--- config.mk ---
export PLATFORM = ihp-sg13g2
export DESIGN_NAME = uart_cmd_engine
export DESIGN_NICKNAME = d
export VERILOG_FILES = /design/src/rtl/uart_cmd_pkg.sv /design/src/rtl/uart_resp_shifter.sv /design/src/rtl/uart_cmd_engine.sv
export SDC_FILE = /design/constraint.sdc
export NUM_CORES = 1
export LEC_CHECK = 0
export ABC_AREA = 1
export BUFFER_PORTS_ARGS = -buffer_cell sg13g2_buf_2
export CORE_UTILIZATION = 39
export CTS_CLUSTER_SIZE = 4
export DETAILED_ROUTE_END_ITERATION = 8
export PLACE_DENSITY_LB_ADDON = 0.3
export SYNTH_ARGS = -nofsm -noshare
export SYNTH_HDL_FRONTEND = slang
export SYNTH_HIERARCHICAL = 1
export SYNTH_SLANG_ARGS = --single-unit
--- constraint.sdc ---
create_clock -name clk -period 1.2 [get_ports clk]
set_clock_uncertainty 0.05 [all_clocks]
set_input_delay 0.3 -clock clk [delete_from_list [all_inputs] [get_ports clk]]
set_output_delay 0.3 -clock clk [all_outputs]
set_load 0.02 [all_outputs]
--- src/rtl/uart_cmd_pkg.sv ---
// Shared constants and types for the UART command engine:
// opcodes, reply bytes, response lengths and the FSM state encoding.
package uart_cmd_pkg;

  localparam logic [7:0] OP_WRITE = 8'h57;
  localparam logic [7:0] OP_READ  = 8'h52;
  localparam logic [7:0] OP_START = 8'h53;
  localparam logic [7:0] OP_DUMP  = 8'h44;

  localparam logic [7:0] BYTE_ACK = 8'h06;
  localparam logic [7:0] BYTE_NAK = 8'h15;

  localparam logic [2:0] LEN_ACK  = 3'd1;
  localparam logic [2:0] LEN_READ = 3'd2;
  localparam logic [2:0] LEN_DUMP = 3'd6;

  typedef enum logic [2:0] {
    IDLE,
    ARGS,
    MEM,
    RESP,
    WAIT_BUSY,
    WAIT_DONE
  } state_t;

  // Number of argument bytes that follow an opcode; 0 means execute immediately.
  function automatic logic [2:0] args_needed(input logic [7:0] op);
    if (op == OP_WRITE) return 3'd4;
    if (op == OP_READ)  return 3'd2;
    return 3'd0;
  endfunction

endpackage

--- src/rtl/uart_resp_shifter.sv ---
// Response buffer (up to 6 bytes, MSB-first) and the valid/busy handshake
// toward the UART transmitter. Pulses done after the last byte has shifted out.
module uart_resp_shifter
  import uart_cmd_pkg::*;
(
  input  logic        clk,
  input  logic        rst_n,
  input  logic        load,
  input  logic [2:0]  len,
  input  logic [47:0] resp_data,
  output logic        txValid,
  output logic [7:0]  txData,
  input  logic        txBusy,
  output logic        done
);

  state_t      state_reg, state_next;
  logic [2:0]  idx_reg, idx_next;
  logic [2:0]  len_reg;
  logic [47:0] buf_reg;
  logic [7:0]  byte_arr [8];

  genvar gi;
  generate
    for (gi = 0; gi < 8; gi++) begin : g_bytes
      if (gi < 6) begin : g_used
        assign byte_arr[gi] = buf_reg[47 - 8*gi -: 8];
      end else begin : g_pad
        assign byte_arr[gi] = 8'h00;
      end
    end
  endgenerate

  always_ff @(posedge clk or negedge rst_n) begin
    if (!rst_n) begin
      state_reg <= IDLE;
      idx_reg   <= 3'd0;
      len_reg   <= 3'd0;
      buf_reg   <= 48'h0;
    end else begin
      state_reg <= state_next;
      idx_reg   <= idx_next;
      if (load && state_reg == IDLE) begin
        len_reg <= len;
        buf_reg <= resp_data;
      end
    end
  end

  always_comb begin
    state_next = state_reg;
    idx_next   = idx_reg;
    done       = 1'b0;
    case (state_reg)
      IDLE: begin
        if (load) begin
          state_next = RESP;
          idx_next   = 3'd0;
        end
      end
      RESP: state_next = WAIT_BUSY;
      WAIT_BUSY: begin
        if (txBusy) state_next = WAIT_DONE;
      end
      WAIT_DONE: begin
        // Entered only after busy was seen high, so low here is the falling edge.
        if (!txBusy) begin
          if (idx_reg == len_reg - 3'd1) begin
            state_next = IDLE;
            done       = 1'b1;
          end else begin
            state_next = RESP;
            idx_next   = idx_reg + 3'd1;
          end
        end
      end
      default: state_next = IDLE;
    endcase
  end

  assign txValid = (state_reg == RESP) || (state_reg == WAIT_BUSY);
  assign txData  = txValid ? byte_arr[idx_reg] : 8'h00;

endmodule

--- src/rtl/uart_cmd_engine.sv ---
// Byte-serial host command decoder: assembles W/R/S/D frames from the UART
// receiver, drives the override memory port and queues reply bytes for TX.
module uart_cmd_engine
  import uart_cmd_pkg::*;
#(
  parameter int TIMEOUT_CYCLES = 2700000,
  parameter int MEM_LATENCY    = 1
) (
  input  logic        clk,
  input  logic        rst_n,
  input  logic        rxValid,
  input  logic [7:0]  rxData,
  output logic        txValid,
  output logic [7:0]  txData,
  input  logic        txBusy,
  output logic        memControl,
  output logic        memRnW,
  output logic [15:0] memAddr,
  output logic [15:0] memDataIn,
  input  logic [15:0] memDataOut,
  output logic        start,
  input  logic [15:0] dbgPc,
  input  logic [15:0] dbgAcc,
  input  logic [15:0] dbgIr,
  output logic        rxOverrun
);

  localparam int            TW       = $clog2(TIMEOUT_CYCLES);
  localparam logic [TW-1:0] TMO_LAST = TW'(TIMEOUT_CYCLES - 1);
  localparam logic [2:0]    MEM_LAST = 3'(MEM_LATENCY);

  state_t        state_reg, state_next;
  logic [7:0]    op_reg, op_next;
  logic [31:0]   arg_buf_reg, arg_buf_next;
  logic [2:0]    arg_cnt_reg, arg_cnt_next;
  logic [TW-1:0] tmo_cnt_reg, tmo_cnt_next;
  logic [2:0]    mem_cnt_reg, mem_cnt_next;
  logic [15:0]   rd_data_reg, rd_data_next;
  logic          start_reg, start_next;
  logic          overrun_reg, overrun_next;
  logic          loaded_reg, loaded_next;

  logic          shift_load;
  logic [2:0]    shift_len;
  logic [47:0]   shift_bytes;
  logic          shift_done;

  always_ff @(posedge clk or negedge rst_n) begin
    if (!rst_n) begin
      state_reg   <= IDLE;
      op_reg      <= 8'h00;
      arg_buf_reg <= 32'h0;
      arg_cnt_reg <= 3'd0;
      tmo_cnt_reg <= '0;
      mem_cnt_reg <= 3'd0;
      rd_data_reg <= 16'h0;
      start_reg   <= 1'b0;
      overrun_reg <= 1'b0;
      loaded_reg  <= 1'b0;
    end else begin
      state_reg   <= state_next;
      op_reg      <= op_next;
      arg_buf_reg <= arg_buf_next;
      arg_cnt_reg <= arg_cnt_next;
      tmo_cnt_reg <= tmo_cnt_next;
      mem_cnt_reg <= mem_cnt_next;
      rd_data_reg <= rd_data_next;
      start_reg   <= start_next;
      overrun_reg <= overrun_next;
      loaded_reg  <= loaded_next;
    end
  end

  always_comb begin
    state_next   = state_reg;
    op_next      = op_reg;
    arg_buf_next = arg_buf_reg;
    arg_cnt_next = arg_cnt_reg;
    tmo_cnt_next = tmo_cnt_reg;
    mem_cnt_next = mem_cnt_reg;
    rd_data_next = rd_data_reg;
    start_next   = 1'b0;
    overrun_next = overrun_reg;
    loaded_next  = loaded_reg;
    shift_load   = 1'b0;
    shift_len    = LEN_ACK;
    shift_bytes  = {BYTE_ACK, 40'h0};
    case (state_reg)
      IDLE: begin
        if (rxValid) begin
          op_next      = rxData;
          arg_buf_next = 32'h0;
          arg_cnt_next = 3'd0;
          tmo_cnt_next = '0;
          loaded_next  = 1'b0;
          if (args_needed(rxData) != 3'd0) begin
            state_next = ARGS;
          end else begin
            state_next = RESP;
            start_next = (rxData == OP_START);
          end
        end
      end
      ARGS: begin
        // A byte landing on the expiry cycle wins over the timeout.
        if (rxValid) begin
          arg_buf_next = {arg_buf_reg[23:0], rxData};
          arg_cnt_next = arg_cnt_reg + 3'd1;
          tmo_cnt_next = '0;
          if (arg_cnt_reg + 3'd1 == args_needed(op_reg)) begin
            state_next   = MEM;
            mem_cnt_next = 3'd0;
          end
        end else if (tmo_cnt_reg == TMO_LAST) begin
          state_next = IDLE;
        end else begin
          tmo_cnt_next = tmo_cnt_reg + TW'(1);
        end
      end
      MEM: begin
        if (rxValid) overrun_next = 1'b1;
        if (mem_cnt_reg == MEM_LAST) begin
          rd_data_next = memDataOut;
          loaded_next  = 1'b0;
          state_next   = RESP;
        end else begin
          mem_cnt_next = mem_cnt_reg + 3'd1;
        end
      end
      RESP: begin
        // Covers the whole transmission; the shifter owns the TX handshake.
        if (rxValid) overrun_next = 1'b1;
        if (!loaded_reg) begin
          shift_load  = 1'b1;
          loaded_next = 1'b1;
          if (op_reg == OP_READ) begin
            shift_len   = LEN_READ;
            shift_bytes = {rd_data_reg, 32'h0};
          end else if (op_reg == OP_DUMP) begin
            shift_len   = LEN_DUMP;
            shift_bytes = {dbgPc, dbgAcc, dbgIr};
          end else if (op_reg != OP_WRITE && op_reg != OP_START) begin
            shift_bytes = {BYTE_NAK, 40'h0};
          end
        end
        if (shift_done) state_next = IDLE;
      end
      default: state_next = IDLE;
    endcase
  end

  uart_resp_shifter u_resp_shifter (
    .clk       (clk),
    .rst_n     (rst_n),
    .load      (shift_load),
    .len       (shift_len),
    .resp_data (shift_bytes),
    .txValid   (txValid),
    .txData    (txData),
    .txBusy    (txBusy),
    .done      (shift_done)
  );

  assign memControl = (state_reg == MEM);
  assign memRnW     = memControl && (op_reg == OP_READ);
  assign memAddr    = !memControl ? 16'h0 :
                      (op_reg == OP_READ) ? arg_buf_reg[15:0] : arg_buf_reg[31:16];
  assign memDataIn  = (memControl && op_reg == OP_WRITE) ? arg_buf_reg[15:0] : 16'h0;
  assign start      = start_reg;
  assign rxOverrun  = overrun_reg;

endmodule

==> metrics.yaml, run 1 <==
outcome: "complete, but fails checks"
failed_checks: "fanout limit, setup timing"
clk_pin_slew_ps: 30
netSwitchingPower_mw: 3.47
wl_per_cell_um: 25.3
syn-num-nets: 920
reg2reg_to: "mem_cnt_reg[1]"
clock.fmax_mhz: 561
slowest_delay_ps: 170
r2r_slack_ps: -240
antenna_found_initial: 0
p_clk_frac: 0.347
clock-sinks: 146
multi_input_area_um2: 6230
p_comb_frac: 0.148
first_pass_iters: 4
regArea_um2: 7170
taps: 0
cts_root_buf: "buf_8"
drc: 0
finalCritPeriodShare: 1.49
fin_nets: 1287
grt_pass1_vias: 7052
startpoint: "op_reg[7]"
clk_latency_ps: 370
seqPwrFrac: 0.505
setup_viol: 124
fanout_violations: 1
n_fill_cell: 1846
post-dp-hpwl_um: 22800
area_growth_pct: 44.9
cp_max_fo: 8
maxCapViolCount: 0
crit_end: "memDataIn[0]"
grt_util_all_layers: 0.0795
final_cells: 1223
synth_cell_type_count: 34
final_util: 0.577
p_per_area_nw_per_um2: 823
tightest_slew_ps: 242
internal_power_mw: 13.1
yosysTopAreaCellShare: 0.516
yosysTopAreaCell: "dfrbpq_1"
cp-start-kind: "flop"
ys_warn_count: 4
start_util: 0.398
ir_worst_vdd_v: 0.0157
portBuffers: 120
r2r.worst_path.cells: 14
dieArea_um2: 50000
cts_max_path_buffers: 3
cts.htree.levels: 5
relSlewSlack: 0.904
crit_slowest_cell: "dfrbpq_1"
leakage_nw: 1110
endpoint_kind: "output pin"
synth_commonest_cells: "146 x dfrbpq_1, 114 x nand2_1, 90 x inv_1"
syn-cell-area_um2: 13900
ant_nets: 0
syn_avg_cell_area_um2: 16.4
synth_cells: 844
pin_count: 121
period_needed_ps: 1780
drv_slew: 0
switching_share: 0.210
dpl.cell_count: 1114
cts_tree: "done"
num_rows: 49
crit_chain: "inv_2, nand3_1, nor2_2, nand2_2, nor3_2, nand3_1, buf_8, buf_16, nor2_2, buf_8"
gp_congestion: 0.537
grt_pass1_wl_um: 46500
synthFlopType: "dfrbpq_1"
n_antenna_cell: 0
hp-class: "in -> reg"
ys_top_cells_by_area: "dfrbpq_1 52%, mux2_1 8.8%, nand2_1 6.0%"
die_w_um: 224
seq_area_frac_synth: 0.516
crit_buf_inv: 4
wl_um: 30900
first_iter_violations: 308
path_delay_family: "simple AND/OR/NAND/NOR gates"
dieHeight_um: 224
grt_overflow: 0
avgViaCountPerCell: 5.62
worstPathRequired_ps: 850
largest_register_ffs: 48
drive_above_1_share: 0.392
numCtsBuffers: 49
critical_path_class: "reg -> out"
dr_total_vias: 6876
worstSetupPathDepth: 10
setup_slack_ps: -582
rsz0062_at_grt: "yes"
grt_max_degree: 17
finalHoldViolations: 0
yosysMostFrequentCell: "dfrbpq_1"
core-area_um2: 34900
synth_seq_cells: 146
critPathArrivalTime_ps: 1430
r2r_start: "op_reg[7]"
per-stage QoR:
step           TNS (ps)  hold WS, ps  total power, mW  area (µm²)  setup slack, ps
2_1_floorplan      -363          218             9.62       14000            -40.3
3_3_place_gp      -9890          222             10.5       16500             -139
3_5_place_dp     -19700          228             10.6       16500             -227
4_1_cts          -22640         36.8             16.5       19300             -506
5_1_grt          -39970         27.1             17.2       20100             -704
6_report         -28510         62.2             16.5       20100             -582
layout by cell type, fill, tap and decap left out, types with 15 or more instances in the layout:
cell type	instances
nand3_1	33
a21oi_1	15
o21ai_1	86
nand2_2	58
nor2b_2	15
a21oi_2	31
nand2b_1	36
dfrbpq_1	134
buf_16	30
buf_2	133
nand2_1	64
nor2b_1	23
buf_8	95
buf_4	18
nor2_1	19
inv_1	91
mux2_1	67
buf_1	131
nor2_2	47
layer usage:
metal / up-vias / share of wire / wire [µm] / track usage
Metal1: 3628 / - / - / -
Metal2: 3133 / 0.54 / 16800 / 0.197
Metal3: 104 / 0.43 / 13400 / 0.128
Metal4: 11 / 0.021 / 635 / 0
Metal5: - / 0.0017 / 52 / 0
tightest hold or removal path, delay by kind of cell:
family | cells | cell delay [ps]
buf+inv | 1 | 70
compound gates | 1 | 40
simple gates | 1 | 40
area by class of cell:
| cell class | count | share of cell area |
|---|---|---|
| inverters | 96 | 0.0297 |
| repair buffers | 358 | 0.225 |
| multi-input cells | 560 | 0.310 |
| clock inverters | 14 | 0.00379 |
| clock buffers | 49 | 0.0749 |
| flip-flops and latches | 146 | 0.357 |
power groups by stage:
stage          Clock (mW)  Sequential, mW  Combinational [mW]
2_1_floorplan           0            8.21                1.41
3_3_place_gp            0            8.35                2.16
3_5_place_dp            0            8.36                2.20
4_1_cts              5.80            8.35                2.39
5_1_grt              6.05            8.44                2.68
6_report             5.74            8.36                2.45
worst min path at each step:
stage                              start              end  slack, ps  cells after the start
after CTS                  memDataOut[3]   rd_data_reg[3]         40                      2
after global placement    arg_buf_reg[5]  arg_buf_reg[13]        220                      2
after floorplan           arg_buf_reg[2]  arg_buf_reg[10]        220                      2
after detailed placement  arg_buf_reg[5]  arg_buf_reg[13]        230                      2
after global routing      memDataOut[12]  rd_data_reg[12]         30                      2
final                          rxData[3]   arg_buf_reg[3]         60                      3
repair_timing:
| action | 4_1_cts | 5_1_grt |
|---|---|---|
| gates resized for setup | 151 | 115 |
| setup buffers | 30 | 28 |
| gates cloned | 0 | 0 |
| hold buffers | 0 | 0 |
| endpoints found under the setup margin | 126 | 176 |
| pin swaps | 35 | 51 |
cells by family (layout without fill, tap and decap cells):
logic type             count (synthesis)  after routing  share of synthesized area
AND/OR/NAND/NOR                      334            334                      0.204
AO/OA/AOI/OAI                        152            152                      0.104
buffers and inverters                138            517                     0.0813
flip-flops                           146            146                      0.516
XOR/XNOR                               7              7                    0.00733
multiplexers                          67             67                     0.0877
No activity file was read; power rests on OpenSTA's default activity.
==> run 2: changes to the inputs <==
Settings changed: SLEW_MARGIN set to 30, TNS_END_PERCENT set to 30.
==> run 2 against run 1 <==
The run still ends with fanout limit, setup timing unresolved. Design area shrank 6.3%. Sequential share of layout area grew 2.4 points. Critical endpoint is now memDataIn[9]. Register-to-register slack is essentially flat. Global-route usage shrank 0.28 points. Count of clock-buffer cells in the layout is the same. Largest power group unchanged. Sequential power is essentially flat. Fmax grew 5.3%. Clock power shrank 0.7%. Combinational power shrank 2%.
==> metrics.yaml, run 2 (synthesis results as in run 1) <==
first_iter_violations: 346  # +12%
layout_commonest_cell: "dfrbpq_1"
critical_path_class: "reg -> out"
drv_slew: 0  # unchanged
tightest_slew_ps: 222  # -19.8 ps
seqPwrFrac: 0.507  # +0.002
gp_congestion: 0.540  # +0.50%
ir_worst_vdd_v: 0.00823  # -47%
ant_nets: 0  # unchanged
slowest_delay_ps: 170  # about the same
fanout_violations: 1  # unchanged
cp-start-kind: "flop"
leakage_nw: 1160  # +4.6%
grt_pass1_vias: 7016  # -0.51%
p_clk_frac: 0.347  # about the same
endpoint_kind: "output pin"
dieHeight_um: 224  # unchanged
maxCapViolCount: 0  # unchanged
clk_latency_ps: 370  # about the same
clock.fmax_mhz: 591  # +5.3%
period_needed_ps: 1690  # -89.2 ps
dr_total_vias: 6506  # -5.4%
antenna_found_initial: 0  # unchanged
drive_above_1_share: 0.301  # -0.0907
die_w_um: 224  # unchanged
hp-class: "in -> reg"
clock-sinks: 146  # unchanged
path_delay_family: "simple AND/OR/NAND/NOR gates"
cp_max_fo: 7  # -1
crit_slowest_cell: "dfrbpq_1"
clk_pin_slew_ps: 30  # about the same
cts_tree: "done"
finalHoldViolations: 0  # unchanged
area_growth_pct: 35.7
rsz0062_at_grt: "yes"
dpl.cell_count: 1106  # -0.72%
crit_chain: "inv_2, nand3_1, nor2_2, nand2_2, nor3_2, nand3_1, buf_4, buf_8, nor2_2, buf_2"
wl_um: 29100  # -5.8%
crit_buf_inv: 4  # unchanged
setup_viol: 110  # -11%
multi_input_area_um2: 5900  # -5.3%
failed_checks: "fanout limit, setup timing"
largest_register_ffs: 48  # unchanged
regArea_um2: 7170  # -0.10%
num_rows: 49  # unchanged
n_antenna_cell: 0  # unchanged
setup_slack_ps: -493  # +89.2 ps
post-dp-hpwl_um: 22500  # -1.1%
final_cell_mix: "138 x dfrbpq_1, 137 x buf_2, 121 x buf_1, 105 x nand2_1, 99 x inv_1"
start_util: 0.398  # unchanged
wl_per_cell_um: 24.6  # -2.6%
netSwitchingPower_mw: 3.39  # -2.2%
first_pass_iters: 5  # +1
p_per_area_nw_per_um2: 874  # +6.1%
core-area_um2: 34900  # unchanged
cts.htree.levels: 5  # unchanged
setup_tns_ps: -28280  # +232 ps
avgViaCountPerCell: 5.50  # -2.2%
final_cells: 1183  # -3.3%
total_power_mw: 16.4  # -0.64%
grt_util_all_layers: 0.0767  # -0.00282
finalCritPeriodShare: 1.41  # -0.0744
cts_max_path_buffers: 3  # unchanged
dieArea_um2: 50000  # unchanged
relSlewSlack: 0.911  # +0.00788
final_area_um2: 18800  # -6.3%
cts_root_buf: "buf_8"
internal_power_mw: 13.0  # -0.23%
portBuffers: 120  # unchanged
fin_nets: 1247  # -3.1%
numCtsBuffers: 49  # unchanged
holdBufCountCts: 0  # unchanged
worstPathRequired_ps: 850  # about the same
switching_share: 0.206  # -0.00333
drc: 0  # unchanged
critPathArrivalTime_ps: 1340  # -90 ps
grt_pass1_wl_um: 45300  # -2.5%
n_fill_cell: 1942  # +5.2%
whs_ps: 70.5  # +8.27 ps
taps: 0  # unchanged
grt_overflow: 0  # unchanged
placed_cell_area_um2: 16400  # -0.86%
pin_count: 121  # unchanged
outcome: "complete, but fails checks"
grt_max_degree: 17  # unchanged
p_comb_frac: 0.146  # -0.002
-- run 2: layout make-up --
cell class,instances,share of cell area
sequential,146,0.381
multi-input combinational,560,0.313
timing repair buffer,318,0.193
clock inverter,14,0.00405
clock buffer,49,0.0799
inverter,96,0.0292
-- run 2: final timing paths --
| kind | start | to | slack (ps) | cells past startpoint |
|---|---|---|---|---|
| min | rxData[1] | arg_buf_reg[1] | 70 | 3 |
| min reg2reg | arg_buf_reg[6] | arg_buf_reg[14] | 230 | 2 |
| max | op_reg[7] | memDataIn[9] | -490 | 10 |
| max in group asynchronous | rst_n | rd_data_reg[10] | 620 | 3 |
| min in group asynchronous | rst_n | u_resp_shifter/buf_reg[44] | 280 | 2 |
| max reg2reg | op_reg[7] | u_resp_shifter/buf_reg[42] | -250 | 13 |
-- run 2: through the flow --
stage	setup slack [ps]	util
2_1_floorplan	-57.3	-
3_3_place_gp	-240	0.471
3_5_place_dp	-217	0.471
4_1_cts	-499	0.531
5_1_grt	-615	0.540
6_report	-493	0.540
-- run 2: power by group through the flow --
stage	Clock [mW]	Combinational (mW)	Sequential, mW
6_report	5.70	2.41	8.33
5_1_grt	6.01	2.63	8.41
4_1_cts	5.77	2.32	8.34
3_5_place_dp	0	2.15	8.37
3_3_place_gp	0	2.12	8.36
2_1_floorplan	0	1.41	8.21
-- run 2: what timing repair did --
item | 4_1_cts | 5_1_grt
setup buffers | 8 | 7
endpoints found under the setup margin | 124 | 134
pin swaps | 14 | 16
gates resized for setup | 63 | 37
-- run 2: routing by layer --
layer,routed length (µm),track usage,part of all wire,vias up
Metal5,0,0,0,-
Metal4,646,0.00139,0.022,0
Metal3,12900,0.124,0.44,95
Metal2,15500,0.188,0.53,2857
Metal1,-,-,-,3554
-- run 2: tightest hold or removal path: stages --
cell     delay [ps]
buf_2            70
nand2_1          40
o21ai_1          40
==> run 3: changes to the inputs <==
--- a/config.mk
+++ b/config.mk
@@ -9,3 +9,3 @@
 export BUFFER_PORTS_ARGS = -buffer_cell sg13g2_buf_2
-export CORE_UTILIZATION = 39
+export CORE_UTILIZATION = 50
 export CTS_CLUSTER_SIZE = 4
@@ -13,3 +13,3 @@
 export PLACE_DENSITY_LB_ADDON = 0.3
-export SLEW_MARGIN = 30
+export SLEW_MARGIN = 20
 export SYNTH_ARGS = -nofsm -noshare
--- a/constraint.sdc
+++ b/constraint.sdc
@@ -4,2 +4,2 @@
 set_output_delay 0.3 -clock clk [all_outputs]
-set_load 0.02 [all_outputs]
+set_load 0.005 [all_outputs]
==> run 3 against run 2 <==
The flow still finishes with violations (fanout limit, setup timing). Non-clock buffer count rose by 7. Utilization rose by 15 points. First-iteration DRC count fell by 1.7%. Power fell by 0.71%. Critical endpoint is now memAddr[7]. Register-to-register slack improved by 60 ps. Die area fell by 19%.
==> metrics.yaml, run 3 (synthesis results as in run 1) <==
area_growth_pct: 34.8
portBuffers: 120  # unchanged
hp-class: "in -> reg"
r2r.worst_path.cells: 9  # -4
gp_congestion: 0.540  # about the same
antenna_found_initial: 0  # unchanged
core-area_um2: 27000  # -23%
drv_slew: 0  # unchanged
avgViaCountPerCell: 5.60  # +1.8%
cts_root_buf: "buf_8"
layout_commonest_cell: "buf_2"
ir_worst_vdd_v: 0.0144  # +75%
worstPathRequired_ps: 850  # about the same
drive_above_1_share: 0.314  # +0.0134
numCtsBuffers: 49  # unchanged
final_area_um2: 18700  # -0.67%
grt_overflow: 0  # unchanged
largest_register_ffs: 48  # unchanged
pin_count: 121  # unchanged
first_pass_iters: 4  # -1
setup_viol: 118  # +7.3%
period_needed_ps: 1760  # +66.5 ps
drc: 0  # unchanged
final_util: 0.692  # +0.152
ant_nets: 0  # unchanged
cts.htree.levels: 5  # unchanged
setup_slack_ps: -559  # -66.5 ps
wl_um: 28800  # -1.1%
die_w_um: 202  # -9.9%
grt_max_degree: 17  # unchanged
endpoint_kind: "output pin"
clk_latency_ps: 380  # about the same
outcome: "complete, but fails checks"
dr_total_vias: 6660  # +2.4%
use_metal3: 0.145  # +0.0208
busiest_layer: "Metal2"
whs_ps: 66.9  # -3.60 ps
clock-sinks: 146  # unchanged
final_cell_mix: "153 x buf_2, 135 x dfrbpq_1, 116 x buf_1, 102 x nand2_1, 100 x inv_1"
cp-start-kind: "flop"
clk_pin_slew_ps: 30  # about the same
cp_max_fo: 6  # -1
maxCapViolCount: 0  # unchanged
metal3_length_um: 11800  # -8.5%
fin_nets: 1254  # +0.56%
dieHeight_um: 202  # -9.9%
dieArea_um2: 40600  # -19%
grt_pass1_vias: 6853  # -2.3%
failed_checks: "fanout limit, setup timing"
post-dp-hpwl_um: 21400  # -5.0%
n_antenna_cell: 0  # unchanged
metal4_usage: 0.00574  # +0.00434
setup_tns_ps: -26770  # +1510 ps
clock.fmax_mhz: 568  # -3.8%
leakage_nw: 681  # -41%
finalHoldViolations: 0  # unchanged
holdPathStages: 3  # unchanged
taps: 0  # unchanged
rsz0062_at_grt: "yes"
start_util: 0.514  # +0.116
num_rows: 43  # -12%
metal2_usage: 0.235  # +0.0466
cts_max_path_buffers: 3  # unchanged
total_power_mw: 16.3  # -0.71%
grt_pass1_wl_um: 43800  # -3.3%
wl_per_cell_um: 24.2  # -1.6%
fanout_violations: 1  # unchanged
holdBufCountCts: 0  # unchanged
relSlewSlack: 0.910  # -0.00187
p_per_area_nw_per_um2: 873  # about the same
critPathArrivalTime_ps: 1410  # +70 ps
tightest_slew_ps: 227  # +4.68 ps
placed_cell_area_um2: 16100  # -1.8%
finalCritPeriodShare: 1.47  # +0.0554
grt_util_all_layers: 0.0939  # +0.0172
wirelength_metal2_um: 16100  # +3.7%
first_iter_violations: 340  # -1.7%
cts_tree: "done"
critical_path_class: "reg -> out"
dr_wl_metal4_um: 857  # +33%
-- run 3: where the power goes --
part	internal, mW	switching, mW	total [mW]
sequential	7.91	0.427	8.34
combinational	1.11	1.13	2.24
clock	3.98	1.76	5.75
-- run 3: cell type report --
cell class | instances | area, µm²
fill | 1251 | 8300
inverter | 96 | 570
timing repair buffer | 325 | 3480
clock buffer | 49 | 1500
sequential | 146 | 7170
clock inverter | 14 | 76.2
multi-input combinational | 560 | 5890
-- run 3: metrics by stage --
stage | instances | setup slack [ps]
6_report | 1190 | -559
5_1_grt | 1190 | -669
4_1_cts | 1175 | -489
3_5_place_dp | 1103 | -278
3_3_place_gp | 1101 | -161
2_1_floorplan | 844 | -10.0
-- run 3: metal layers --
metal   part of all wire  up-vias
Metal5                 0        -
Metal4             0.030        0
Metal3              0.41      112
Metal2              0.56     2974
Metal1                 -     3574
-- run 3: worst max-delay path, cell delays in order, from the launching register on --
cell and delay [ps]:
dfrbpq_1 170, inv_2 30, nand3_1 100, nor2_2 90
and2_2 170, buf_8 110, buf_16 80, buf_1 70
o21ai_1 50, a21oi_1 70, buf_2 90
-- run 3: worst paths after layout --
| path | from | end | slack [ps] |
|---|---|---|---|
| worst min-delay path | rxData[6] | arg_buf_reg[6] | 70 |
| min in group asynchronous | rst_n | arg_cnt_reg[0] | 180 |
| worst min register to register | rxOverrun | rxOverrun | 240 |
| worst max-delay path | op_reg[7] | memAddr[7] | -560 |
| max in group asynchronous | rst_n | arg_buf_reg[13] | 440 |
| worst max register to register | tmo_cnt_reg[0] | tmo_cnt_reg[21] | -190 |
-- run 3: timing repair --
item | 4_1_cts | 5_1_grt
pin swaps | 33 | 28
resized for setup | 77 | 85
setup buffers | 10 | 18
endpoints found under the setup margin | 126 | 149
